==> config.mk <==
export PLATFORM = asap7
export DESIGN_NAME = ramen_shop
export DESIGN_NICKNAME = d
export VERILOG_FILES = /design/src/rtl/ramen_shop.sv
export SDC_FILE = /design/constraint.sdc
export NUM_CORES = 1
export LEC_CHECK = 0
export BUFFER_PORTS_ARGS = -buffer_cell BUFx3_ASAP7_75t_R
export CAP_MARGIN = 20
export CORE_MARGIN = 0.5
export CORE_UTILIZATION = 40
export CORNER = BC
export DETAILED_ROUTE_END_ITERATION = 16
export GPL_TIMING_DRIVEN = 0
export PLACE_DENSITY_LB_ADDON = 0.08
export RECOVER_POWER = 100
export SYNTH_ARGS = -nofsm -noshare
export SYNTH_HDL_FRONTEND = slang
export SYNTH_SLANG_ARGS = --single-unit
==> constraint.sdc <==
# times in ps, capacitances in fF
create_clock -name clk -period 910 [get_ports clk]
set_input_delay 182 -clock clk [delete_from_list [all_inputs] [get_ports clk]]
set_output_delay 182 -clock clk [all_outputs]
set_load 2 [all_outputs]
==> src/rtl/ramen_shop.sv <==
// Ramen shop order/restock controller: stock bookkeeping, per-type sales counters
// and an end-of-session summary.
//
// state   | meaning
// --------+--------------------------------------------------------------
// IDLE    | waiting for an order; restocks are applied from here
// ORD_IN  | order in progress; portion captured while in_valid is high
// ORD_RES | order result presented on out_valid_order/success
// SUM     | session summary presented on out_valid_tot
module ramen_shop #(
   parameter int CNT_W       = 7,
   parameter int STOCK_W     = 16,
   parameter int NOODLE_INIT = 12000,
   parameter int BROTH_INIT  = 41000,
   parameter int TONK_INIT   = 9000,
   parameter int MISO_INIT   = 1000,
   parameter int SOY_INIT    = 1500
) (
   input  logic                 clk,
   input  logic                 rst_n,
   input  logic                 in_valid,
   input  logic                 cmd,
   input  logic [1:0]           ramen_type,
   input  logic                 portion,
   input  logic [2:0]           item,
   input  logic [STOCK_W-1:0]   amount,
   input  logic                 selling,
   output logic                 out_valid_order,
   output logic                 success,
   output logic                 out_valid_tot,
   output logic [4*CNT_W-1:0]   sold_num,
   output logic [CNT_W+9:0]     total_gain
);

   localparam int GW = CNT_W + 10;

   typedef enum logic [1:0] {
      IDLE    = 2'd0,
      ORD_IN  = 2'd1,
      ORD_RES = 2'd2,
      SUM     = 2'd3
   } state_t;

   state_t state_q, state_d;

   // Stock index matches the restock item code.
   logic [STOCK_W-1:0] stock [5];
   logic [CNT_W-1:0]   cnt [4];
   logic [1:0]         type_q;
   logic               portion_q;
   logic               ok_q;
   logic               sell_q;

   logic [9:0]         req [5];
   logic               enough;
   logic               ord_done;
   logic               restock;
   logic               reload;
   logic [STOCK_W:0]   rs_sum [5];
   logic [STOCK_W-1:0] init_val [5];

   always_comb begin
      init_val[0] = STOCK_W'(NOODLE_INIT);
      init_val[1] = STOCK_W'(BROTH_INIT);
      init_val[2] = STOCK_W'(TONK_INIT);
      init_val[3] = STOCK_W'(MISO_INIT);
      init_val[4] = STOCK_W'(SOY_INIT);
   end

   // Recipe requirements in stock order: noodle, broth, tonkotsu, miso, soy.
   always_comb begin
      req[0] = portion_q ? 10'd150 : 10'd100;
      req[1] = 10'd0;
      req[2] = 10'd0;
      req[3] = 10'd0;
      req[4] = 10'd0;
      case (type_q)
         2'd0: begin
            req[1] = portion_q ? 10'd500 : 10'd300;
            req[2] = portion_q ? 10'd200 : 10'd150;
         end
         2'd1: begin
            req[1] = portion_q ? 10'd500 : 10'd300;
            req[2] = portion_q ? 10'd150 : 10'd100;
            req[4] = portion_q ? 10'd50  : 10'd30;
         end
         2'd2: begin
            req[1] = portion_q ? 10'd650 : 10'd400;
            req[3] = portion_q ? 10'd50  : 10'd30;
         end
         default: begin
            req[1] = portion_q ? 10'd500 : 10'd300;
            req[2] = portion_q ? 10'd100 : 10'd70;
            req[3] = portion_q ? 10'd25  : 10'd15;
            req[4] = portion_q ? 10'd25  : 10'd15;
         end
      endcase
   end

   always_comb begin
      enough = 1'b1;
      for (int i = 0; i < 5; i++) begin
         if (stock[i] < STOCK_W'(req[i])) enough = 1'b0;
         rs_sum[i] = {1'b0, stock[i]} + {1'b0, amount};
      end
   end

   assign ord_done = (state_q == ORD_IN) && !in_valid;
   // The second cycle of an order has cmd undefined, so restocks are ignored in ORD_IN.
   assign restock  = in_valid && cmd && (state_q != ORD_IN);
   assign reload   = (selling && !sell_q) || (state_q == SUM);

   always_comb begin
      state_d = state_q;
      case (state_q)
         IDLE:    if (in_valid && !cmd) state_d = ORD_IN;
         ORD_IN:  if (!in_valid)        state_d = ORD_RES;
         ORD_RES: state_d = selling ? IDLE : SUM;
         SUM:     state_d = IDLE;
         default: state_d = IDLE;
      endcase
   end

   always_ff @(posedge clk or negedge rst_n) begin
      if (!rst_n) begin
         state_q   <= IDLE;
         sell_q    <= 1'b0;
         type_q    <= 2'd0;
         portion_q <= 1'b0;
         ok_q      <= 1'b0;
         for (int i = 0; i < 5; i++) stock[i] <= '0;
         for (int j = 0; j < 4; j++) cnt[j] <= '0;
      end else begin
         state_q <= state_d;
         sell_q  <= selling;
         if ((state_q == IDLE) && in_valid && !cmd) type_q <= ramen_type;
         if ((state_q == ORD_IN) && in_valid) portion_q <= portion;
         if (ord_done) ok_q <= enough;
         // Session start and summary exit both reload, overriding any concurrent update.
         if (reload) begin
            for (int i = 0; i < 5; i++) stock[i] <= init_val[i];
            for (int j = 0; j < 4; j++) cnt[j] <= '0;
         end else if (ord_done && enough) begin
            for (int i = 0; i < 5; i++) stock[i] <= stock[i] - STOCK_W'(req[i]);
            for (int j = 0; j < 4; j++)
               if ((type_q == 2'(j)) && (cnt[j] != '1)) cnt[j] <= cnt[j] + 1'b1;
         end else if (restock) begin
            for (int i = 0; i < 5; i++)
               if (item == 3'(i))
                  stock[i] <= rs_sum[i][STOCK_W] ? '1 : rs_sum[i][STOCK_W-1:0];
         end
      end
   end

   always_comb begin
      out_valid_order = (state_q == ORD_RES);
      success         = (state_q == ORD_RES) && ok_q;
      out_valid_tot   = (state_q == SUM);
      sold_num        = '0;
      total_gain      = '0;
      if (state_q == SUM) begin
         sold_num   = {cnt[0], cnt[1], cnt[2], cnt[3]};
         total_gain = GW'(200) * (GW'(cnt[0]) + GW'(cnt[2]))
                    + GW'(250) * (GW'(cnt[1]) + GW'(cnt[3]));
      end
   end

endmodule

Yosys cells after proc, flatten, opt, wreduce, memory -nomap -nowiden
Cells that the tools add are included.
{"block": "totals", "regBits": 115, "mem_bits_ro": 0, "mem_bits_rw": 0, "out_inout_bits": 48, "memories": 0, "word_cells": 140, "latch_bits": 0}
{"block": "op_classes", "n_eq_ne": 17, "bitwise": 0, "reduce_logical": 44, "order_cmp": 5, "add_sub_neg": 17, "n_div": 0, "n_mux": 41, "n_shift": 0, "multipliers": 2}
{"cell": "$mux 80", "n": 3}
{"cell": "$mux 16", "n": 10}
{"cell": "$add 16x16->17", "n": 6}
{"cell": "$mux 28", "n": 3}
{"cell": "$lt 16x10->1", "n": 4}
{"cell": "$sub 16x10->16", "n": 4}
{"cell": "$mux 7", "n": 5}
{"cell": "$add 7x1->7 const B", "n": 4}
{"cell": "$ne 7x7->1 const B", "n": 4}
{"cell": "$pmux 6 s2", "n": 2}
{"cell": "$pmux 8 s3", "n": 1}
{"cell": "$mux 10", "n": 2}
{"cell": "$reduce_and 2->1", "n": 10}
{"cell": "$reduce_bool 3->1", "n": 6}
{"cell": "$mux 17", "n": 1}
{"cell": "$add 7x7->8", "n": 2}
{"cell": "$lt 16x8->1", "n": 1}
{"cell": "$mux 8", "n": 2}
{"cell": "$sub 16x8->16", "n": 1}
{"cell": "$mul 7x8->15 const A", "n": 1}
{"cell": "$logic_and 1x1->1", "n": 14}
{"cell": "$mul 5x8->13 const A", "n": 1}
{"cell": "$mux 6", "n": 2}
{"cell": "$reduce_bool 2->1", "n": 5}
{"cell": "16 further kinds", "n": 32}

Depth between registers and ports, before layout
Gate-level depths: netlist of the first run.
{"block": "logic_depth", "word_depth": 10, "depth_mapped": 26, "ltp_nobuf": 25}

Worst setup path before layout of the first run
Ideal clock, no wire load.
{"block": "synth_timing", "path_type": "reg2out", "start": "register cnt[1] in the netlist's numbering", "end": "output port total_gain[15]", "t_arrival_ps": 664.8, "path_buffers": 1, "slack_ps": 63.2, "path_stages_with_launch": 23, "path_cell_list": "DFFASRHQNx1 > BUFx3 > INVx1 > FAx1 > MAJx2 > MAJx2 > XNOR2x2 > INVx1 > XNOR2x2 > FAx1 > FAx1 > FAx1 > NAND2x1 > AO221x1 > NAND3x1 > MAJx2 > OA211x2 > OA33x2 > NAND2x1 > XNOR2x2 > MAJx2 > AO21x1 > AO21x2"}
{"block": "synth_via", "elab_chain_cells": 4}
{"element": "start: declaration", "line_no": "48", "text": "logic [CNT_W-1:0] cnt [4];"}
{"element": "$add 7x7->8", "line_no": "164", "text": "+ GW'(250) * (GW'(cnt[1]) + GW'(cnt[3]));"}
{"element": "$mul 7x8->15", "line_no": "164"}
{"element": "$add 16x16->17", "line_no": "164"}
{"element": "$mux 17", "line_no": "161", "text": "if (state_q == SUM) begin"}
{"element": "end: declaration", "line_no": "32", "text": "output logic [CNT_W+9:0] total_gain"}
Every way passes these cells.

Worst setup path in the final report of the first run
{"block": "layout_timing", "start": "register cnt[15] in the netlist's numbering", "end": "output port total_gain[15]"}
The elaborated chain is that of the path after synthesis.

==> impl_metrics.ini, run 1 <==
[outcome]
status = finished clean

[setup_path]
arrival_ps = 699
end_kind = output port
startpoint = cnt[15]$_DFFE_PN0P_
rr_endpoint = stock[19]$_DFFE_PN0P_
path_max_fanout = 9
worstReg2RegStart = type_q[1]$_DFFE_PN0P_
start_kind = flip-flop
reg2reg_depth = 20
cp.required_ps = 728
critPathKind = flip-flop to output port
r2r_slack_ps = 283

[drt]
wl_m3_um = 3590
routed_via_density = 8.23
wl_m4_um = 511
wl_per_cell_um = 3.00
ant_nets = 0
wl_um = 6680
drc_errors = 0
firstDrtPassIters = 4
vias = 18300
wl_m2_um = 2430
drtIter0Drc = 410

[finish]
synthToLayoutAreaGrowth_pct = 10.8
num-nets-final = 2129
antenna_cells = 0
final_cells = 2226
drive_above_1_share_pct = 41.4
fin_util_pct = 45.0

[sta]
timing_hold_violations_final = 0
timing.final.crit_share_pct = 96.9
timing.hold.ws_ps = 38.3
slew_headroom_pct = 40.5
slew_violations = 0
worstMarginPinSlew_ps = 190
fmax_mhz = 1130
setup_violations = 0
skew_ps = 6.86
rsz0062_at_grt = no
finalCriticalPeriod_ps = 881

[floorplan]
die_w_um = 24.8
initial_utilization_pct = 40.7
core_area_sq_um = 557
die_area_sq_um = 614
rows = 87
die_y_um = 24.8
io_pins = 75

[clock_network]
cts.clk_slew.worst_paths_ps = 9
clk_latency_ps = 64
clockRootBuffer = BUFx8
clock_sinks = 115
cts_buffers = 17
cts_buffer_depth = 2
cts_hold_buf = 0
htree_levels = 4
tritoncts = built

[logic_synthesis]
ys_seq_area_share_pct = 19.3
synth_xor_area_share_pct = 15.2
netlist_area_sq_um = 226
ys.flop_type = DFFASRHQNx1
post-synth-top-area-fraction_pct = 19.3
synth_compound_area_share_pct = 24.6
synth_warnings = 1
synthSimpleGateAreaFrac_pct = 22.3
syn_inst = 1817
syn_area_per_cell_sq_um = 0.125
yosys.area.top_type = DFFASRHQNx1
async_flop_share_pct = 100
synth_comb_area_leader = compound AO/OA/AOI/OAI gates
synth.area.top_cells = DFFASRHQNx1 19%, XNOR2x2 12%, FAx1 5.7%
synthAdderAreaFrac_pct = 11.0
synth-seq-cells = 115
synth_cell_types = 50

[min_path]
min_path_type = flip-flop to flip-flop
whs_path_depth = 1
hold_start = stock[50]$_DFFE_PN0P_
hold_path_end = stock[50]$_DFFE_PN0P_

[global_routing]
track_usage_pct = 13.1
overflow = 0
grt_start_max_net_pins = 46
grt_pass1_wl_um = 9640
grt_pass1_vias = 16300

[placement]
hpwl_um = 5190
io_buffers = 70
place_inst = 2177
gp_congestion = 0.621

[pwr]
powerDensity_nw_per_um2 = 7680
power.total_mw = 1.93
ir_worst_vdd_uv = 2250
power_leakage_nw = 165

[run]
maxCapViolations = 0
==> how the worst max path moves through the flow <==
stage,cells past startpoint,end
after floorplan,22,total_gain[15]
after global placement,23,total_gain[15]
after detailed placement,23,total_gain[15]
after CTS,24,total_gain[15]
after global routing,23,total_gain[14]
final,22,total_gain[15]
==> layout by cell type, fill, tap and decap left out, types with 43 or more instances in the layout <==
master	instances
INVx1	177
BUFx2	166
XNOR2x2	164
NAND2x1	119
AO21x1	119
DFFASRHQNx1	115
TIEHIx1	115
AND2x2	101
MAJx2	92
NOR2x1	81
AND3x1	80
OR3x1	79
OA21x2	74
FAx1	63
OA211x2	55
BUFx3	44
XOR2x2	43
==> sequential cells by signal, summed over array words and instances, names as in the netlist <==
signal	count
state_q	2
portion_q	1
type_q	2
cnt	28
sell_q	1
ok_q	1
stock	80
==> metrics by stage <==
stage	area (sq um)	TNS [ps]	setup slack (ps)
2_1_floorplan	231	0	63.2
3_3_place_gp	243	-0.763	-0.763
3_5_place_dp	243	-2.61	-2.61
4_1_cts	252	0	0.792
5_1_grt	251	0	1.50
6_report	251	0	28.5
==> power by group <==
part / leakage [nW] / internal (mW) / switching [mW] / total (mW)
Combinational: 145 / 0.677 / 0.623 / 1.30
Sequential: 13.0 / 0.240 / 0.0696 / 0.309
Clock: 6.98 / 0.206 / 0.110 / 0.316
==> cell type report <==
| type | count | area, sq um |
|---|---|---|
| timing repair buffer | 89 | 7.09 |
| multi-input combinational | 1395 | 165 |
| buffer | 124 | 9.24 |
| clock buffer | 22 | 6.36 |
| tie | 116 | 5.07 |
| clock inverter | 10 | 0.846 |
| sequential | 115 | 43.6 |
| fill | 3032 | 306 |
| inverter | 181 | 7.99 |
| tap | 174 | 5.07 |
==> critical path: stages (launching register included) <==
cell	delay, ps
DFFASRHQNx1	41
BUFx6f	19
INVx1	15
FAx1	23
MAJx2	27
OA221x2	29
OR3x1	28
NAND2x1	26
FAx1	54
FAx1	61
FAx1	56
BUFx3	19
BUFx3	16
XOR2x2	21
MAJx2	25
OA211x2	28
OA33x2	26
NAND2x1	10
XNOR2x2	35
MAJx2	27
AO21x1	15
AO21x2	17
BUFx3	13
==> metal layers <==
metal	part of all wire [%]	global-route usage, %	vias up
M1	-	-	6510
M2	36	28.6	10700
M3	54	29.0	1034
M4	7.6	2.75	100
M5	2.1	2.67	2
M6	0.045	0	0
M7	0	0	-
==> cells by family after synthesis <==
group,Yosys count
AOI/OAI and AO/OA,472
adders and majority gates,155
other,2
xor gates and xnor gates,214
DFF,115
and+or+nand+nor,554
buffers and inverters,305
==> timing repair <==
item / in CTS / in global routing
resized for setup: 3 / 2
setup buffers: 13 / 4
pin swaps: 7 / 12
setup endpoints to repair: 5 / 5
==> cell usage after synthesis, drive strengths merged, types with 11 or more instances <==
cell type  number
INV           181
XNOR2         171
BUF           124
AO21          120
NAND2         119
DFFASRHQN     115
AND2          101
MAJ            92
NOR2           81
AND3           80
OR3            79
OA21           74
FA             63
OA211          55
XOR2           43
OAI21          39
AOI21          31
OR2            30
AO22           28
AO221          25
AO32           22
OR4            20
AND4           14
AOI22          13
AOI221         12
OA22           12
OR5            11
Note: power is estimated with default switching activity, not from simulation.
==> run 2, diff against run 1 <==
CORE_UTILIZATION = 51   (was 40)
SKIP_CTS_REPAIR_TIMING = 1   (was default)
==> run 2 against run 1 <==
  * Critical path depth grew 5
  * Global-route usage increased by 2.4 points
  * Die area decreased by 21%
  * First-iteration DRC count increased by 3.4%
  * Largest cell class unchanged
==> impl_metrics.ini, run 2 (synthesis results as in run 1) <==
[drt]
vias = 18600
drc_errors = 0
wl_um = 6300
drtIter0Drc = 424
routed_via_density = 8.37
firstDrtPassIters = 4
ant_nets = 0
wl_per_cell_um = 2.83

[placement]
gp_congestion = 0.626
hpwl_um = 4900
io_buffers = 70

[setup_path]
cp.required_ps = 728
path_max_fanout = 7
end_kind = output port
critPathKind = flip-flop to output port
arrival_ps = 709
cp.buffers_inverters = 9
start_kind = flip-flop
max_stage_delay_ps = 66
reg2reg_depth = 21
worst-path-stages = 27
crit_slowest_cell = FAx1
cp_top_family = adder cells

[global_routing]
track_usage_pct = 15.5
grt_most_used_layer = M3
grt_pass1_wl_um = 9220
grt_start_max_net_pins = 51
use_m4_pct = 2.98
grt_pass1_vias = 16700
overflow = 0
use_m2_pct = 32.7
globalRoutem3Util_pct = 35.5

[clock_network]
cts_buffers = 17
cts_buffer_depth = 2
tritoncts = built
clk_latency_ps = 66
clock_sinks = 115
cts.clk_slew.worst_paths_ps = 12
htree_levels = 4
clockRootBuffer = BUFx4

[finish]
synthToLayoutAreaGrowth_pct = 10.4
final_cell_mix = 175 x INVx1, 164 x XNOR2x2, 156 x BUFx2
final_common_cell = INVx1
drive_above_1_share_pct = 42.2
regMostFlops = stock
largest_registers = stock x80, cnt x28
nFillCells = 2497
largest_reg_flops = 80
antenna_cells = 0
num-nets-final = 2147
fin_util_pct = 57.2

[floorplan]
rows = 77
core_area_sq_um = 437
die_w_um = 22.1
die_area_sq_um = 487
die_y_um = 22.1
io_pins = 75
initial_utilization_pct = 51.8

[pwr]
power.total_mw = 1.83
power_leakage_nw = 166
powerDensity_nw_per_um2 = 7330
ir_worst_vdd_uv = 2010

[sta]
slew_headroom_pct = 34.1
timing.hold.ws_ps = 39.9
finalCriticalPeriod_ps = 891
skew_ps = 4.61
fmax_mhz = 1120
timing.final.crit_share_pct = 97.9
slew_violations = 0
worstMarginPinSlew_ps = 211
setup_violations = 0
timing_hold_violations_final = 0

[min_path]
whs_path_depth = 1
min_path_type = flip-flop to flip-flop

[run]
maxCapViolations = 0

[outcome]
status = finished clean
[run 2: path summary, 6_finish.rpt]
path	from	to	slack, ps
max in group asynchronous	rst_n	cnt[17]$_DFFE_PN0P_	649
max reg2reg	type_q[1]$_DFFE_PN0P_	stock[12]$_DFFE_PN0P_	305
min	stock[50]$_DFFE_PN0P_	stock[50]$_DFFE_PN0P_	40
min reg2reg	stock[50]$_DFFE_PN0P_	stock[50]$_DFFE_PN0P_	40
min in group asynchronous	rst_n	stock[78]$_DFFE_PN0P_	129
max	cnt[1]$_DFFE_PN0P_	total_gain[16]	19
[run 2: metal layers]
layer	up-vias	wire, um
M7	-	0
M6	0	0
M5	0	189
M4	165	635
M3	1310	3430
M2	10600	2040
M1	6549	-
[run 2: through the flow]
stage,setup WS (ps),std cells,instance area [sq um],setup TNS (ps)
global route,-5.38,2224,250,-10.6
global placement,3.39,2155,242,0
floorplan,63.2,1931,231,0
CTS,-68.3,2189,247,-260
finish,19.4,2224,250,0
detailed placement,4.30,2157,243,0
[run 2: where the power goes]
group,internal [mW],total (mW),leakage [nW],switching (mW)
combinational,0.679,1.30,148,0.625
sequential,0.239,0.309,13.0,0.0693
clock,0.119,0.220,4.32,0.101
[run 2: final cells by class]
class	instances	area (sq um)	share of cell area, %
Clock inverter	14	1.27	0.507
Timing Repair Buffer	107	8.85	3.54
Multi-Input combinational cell	1395	166	66.3
Tap cell	154	4.49	1.80
Inverter	181	8.08	3.23
Sequential cell	115	43.6	17.4
Buffer	124	9.43	3.77
Clock buffer	18	3.54	1.42
Tie cell	116	5.07	2.03
==> run 3, diff against run 2 <==
--- a/config.mk
+++ b/config.mk
@@ -15,4 +15,5 @@
 export PLACE_DENSITY_LB_ADDON = 0.08
 export RECOVER_POWER = 100
+export SETUP_SLACK_MARGIN = 20.0
 export SKIP_CTS_REPAIR_TIMING = 1
 export SYNTH_ARGS = -nofsm -noshare
==> constraint.sdc (replaced) <==
# times in ps, capacitances in fF
create_clock -name clk -period 910 [get_ports clk]
set_input_delay 136.5 -clock clk [delete_from_list [all_inputs] [get_ports clk]]
set_output_delay 136.5 -clock clk [all_outputs]
set_load 2 [all_outputs]
==> run 3 against run 2 <==
  * Global-route usage unchanged
  * Combinational power about the same
  * First-iteration DRC count up 4.7%
  * Hold slack worse by 0.11 ps
  * Non-clock buffer count down 15
  * Sequential cell count unchanged
  * Sequential power about the same
  * Clock skew up 0.54 ps
  * Cell count down 0.67%
  * Register-to-register slack worse by 18 ps
==> impl_metrics.ini, run 3 (synthesis results as in run 1) <==
[setup_path]
cp.required_ps = 774
arrival_ps = 737
rr_endpoint = stock[12]$_DFFE_PN0P_
start_kind = flip-flop
reg2reg_depth = 21
end_kind = output port
path_max_fanout = 10
r2r_slack_ps = 287
worstReg2RegStart = type_q[1]$_DFFE_PN0P_
critPathCapture = total_gain[15]
critPathKind = flip-flop to output port
startpoint = cnt[1]$_DFFE_PN0P_

[sta]
timing_hold_violations_final = 0
skew_ps = 5.16
setup_violations = 0
rsz0062_at_grt = no
finalCriticalPeriod_ps = 874
slew_violations = 0
worstMarginPinSlew_ps = 211
fmax_mhz = 1140
slew_headroom_pct = 34.1
timing.final.crit_share_pct = 96.0

[drt]
vias = 18400
wl_per_cell_um = 2.85
ant_nets = 0
firstDrtPassIters = 5
wl_um = 6290
drc_errors = 0
routed_via_density = 8.35
drtIter0Drc = 444

[finish]
antenna_cells = 0
synthToLayoutAreaGrowth_pct = 9.67
nFillCells = 2515
final_common_cell = INVx1
largest_registers = stock x80, cnt x28
drive_above_1_share_pct = 41.6
largest_reg_flops = 80
regMostFlops = stock
num-nets-final = 2132
final_cell_mix = 177 x INVx1, 169 x BUFx2, 164 x XNOR2x2
fin_util_pct = 56.8

[floorplan]
rows = 77
die_y_um = 22.1
die_area_sq_um = 487
initial_utilization_pct = 51.8
die_w_um = 22.1
io_pins = 75
core_area_sq_um = 437

[clock_network]
clock_sinks = 115
clk_latency_ps = 66
cts_buffer_depth = 2
htree_levels = 4
cts.clk_slew.worst_paths_ps = 12
tritoncts = built
clockRootBuffer = BUFx4
cts_buffers = 17

[min_path]
min_path_type = flip-flop to flip-flop

[pwr]
powerDensity_nw_per_um2 = 7360
ir_worst_vdd_uv = 2000
power_leakage_nw = 163
power.total_mw = 1.83

[placement]
gp_congestion = 0.626
hpwl_um = 4900
io_buffers = 70

[global_routing]
grt_pass1_wl_um = 9220
grt_start_max_net_pins = 51
overflow = 0
track_usage_pct = 15.5
grt_pass1_vias = 16700

[run]
maxCapViolations = 0

[outcome]
status = finished clean
==> run 3: report_power, final <==
| part | total [mW] | internal, mW | switching (mW) |
|---|---|---|---|
| clock network | 0.220 | 0.119 | 0.101 |
| registers | 0.309 | 0.239 | 0.0693 |
| logic | 1.30 | 0.676 | 0.623 |
==> run 3: worst min path at each step <==
stage	start	to	slack, ps	depth (start not counted)
floorplan	stock[50]$_DFFE_PN0P_	stock[50]$_DFFE_PN0P_	37	1
global placement	stock[50]$_DFFE_PN0P_	stock[50]$_DFFE_PN0P_	38	1
detailed placement	stock[50]$_DFFE_PN0P_	stock[50]$_DFFE_PN0P_	39	1
CTS	stock[50]$_DFFE_PN0P_	stock[50]$_DFFE_PN0P_	39	1
global route	stock[50]$_DFFE_PN0P_	stock[50]$_DFFE_PN0P_	40	1
finish	stock[50]$_DFFE_PN0P_	stock[50]$_DFFE_PN0P_	40	1
==> run 3: area by class of cell <==
cell class	instances	area (sq um)	share of cell area, %
Multi-Input combinational cell	1395	166	66.7
Sequential cell	115	43.6	17.6
Buffer	124	9.36	3.77
Inverter	181	8.03	3.24
Timing Repair Buffer	92	7.36	2.97
Tie cell	116	5.07	2.04
Tap cell	154	4.49	1.81
Clock buffer	18	3.54	1.43
Clock inverter	14	1.27	0.511
==> run 3: per-stage QoR <==
step	setup TNS, ps	instance area, sq um	hold slack (ps)	worst slack (ps)	std cells
after floorplan	0	231	36.9	109	1931
after global placement	0	242	38.2	48.9	2155
after detailed placement	0	243	38.7	49.8	2157
after CTS	-61.2	247	38.9	-22.8	2189
after global routing	0	248	40.4	12.0	2209
final	0	248	39.8	36.1	2209
==> run 3: critical path, cell delays in order, from the launching register on <==
cell	delay [ps]
DFFASRHQNx1	46
BUFx6f	19
INVx1	14
FAx1	27
XNOR2x2	28
XNOR2x2	31
INVx3	9
FAx1	29
INVx1	14
FAx1	48
FAx1	66
FAx1	61
BUFx3	23
NOR2x1	11
AO221x1	28
NAND3x1	17
MAJx2	25
BUFx2	15
NAND2x1	7
OA33x2	30
NAND2x1	9
XNOR2x2	34
MAJx2	27
AO21x1	15
AO21x2	17
BUFx3	13
==> run 3: metal layers <==
layer	share of wire (%)	track usage, %	wire length (um)	vias up
M7	0	0	0	-
M5	2.6	3.67	166	2
M4	9.8	2.98	615	145
M3	55	35.5	3450	1262
M1	-	-	-	6520
M2	33	32.7	2060	10500
M6	0.016	0	1	0
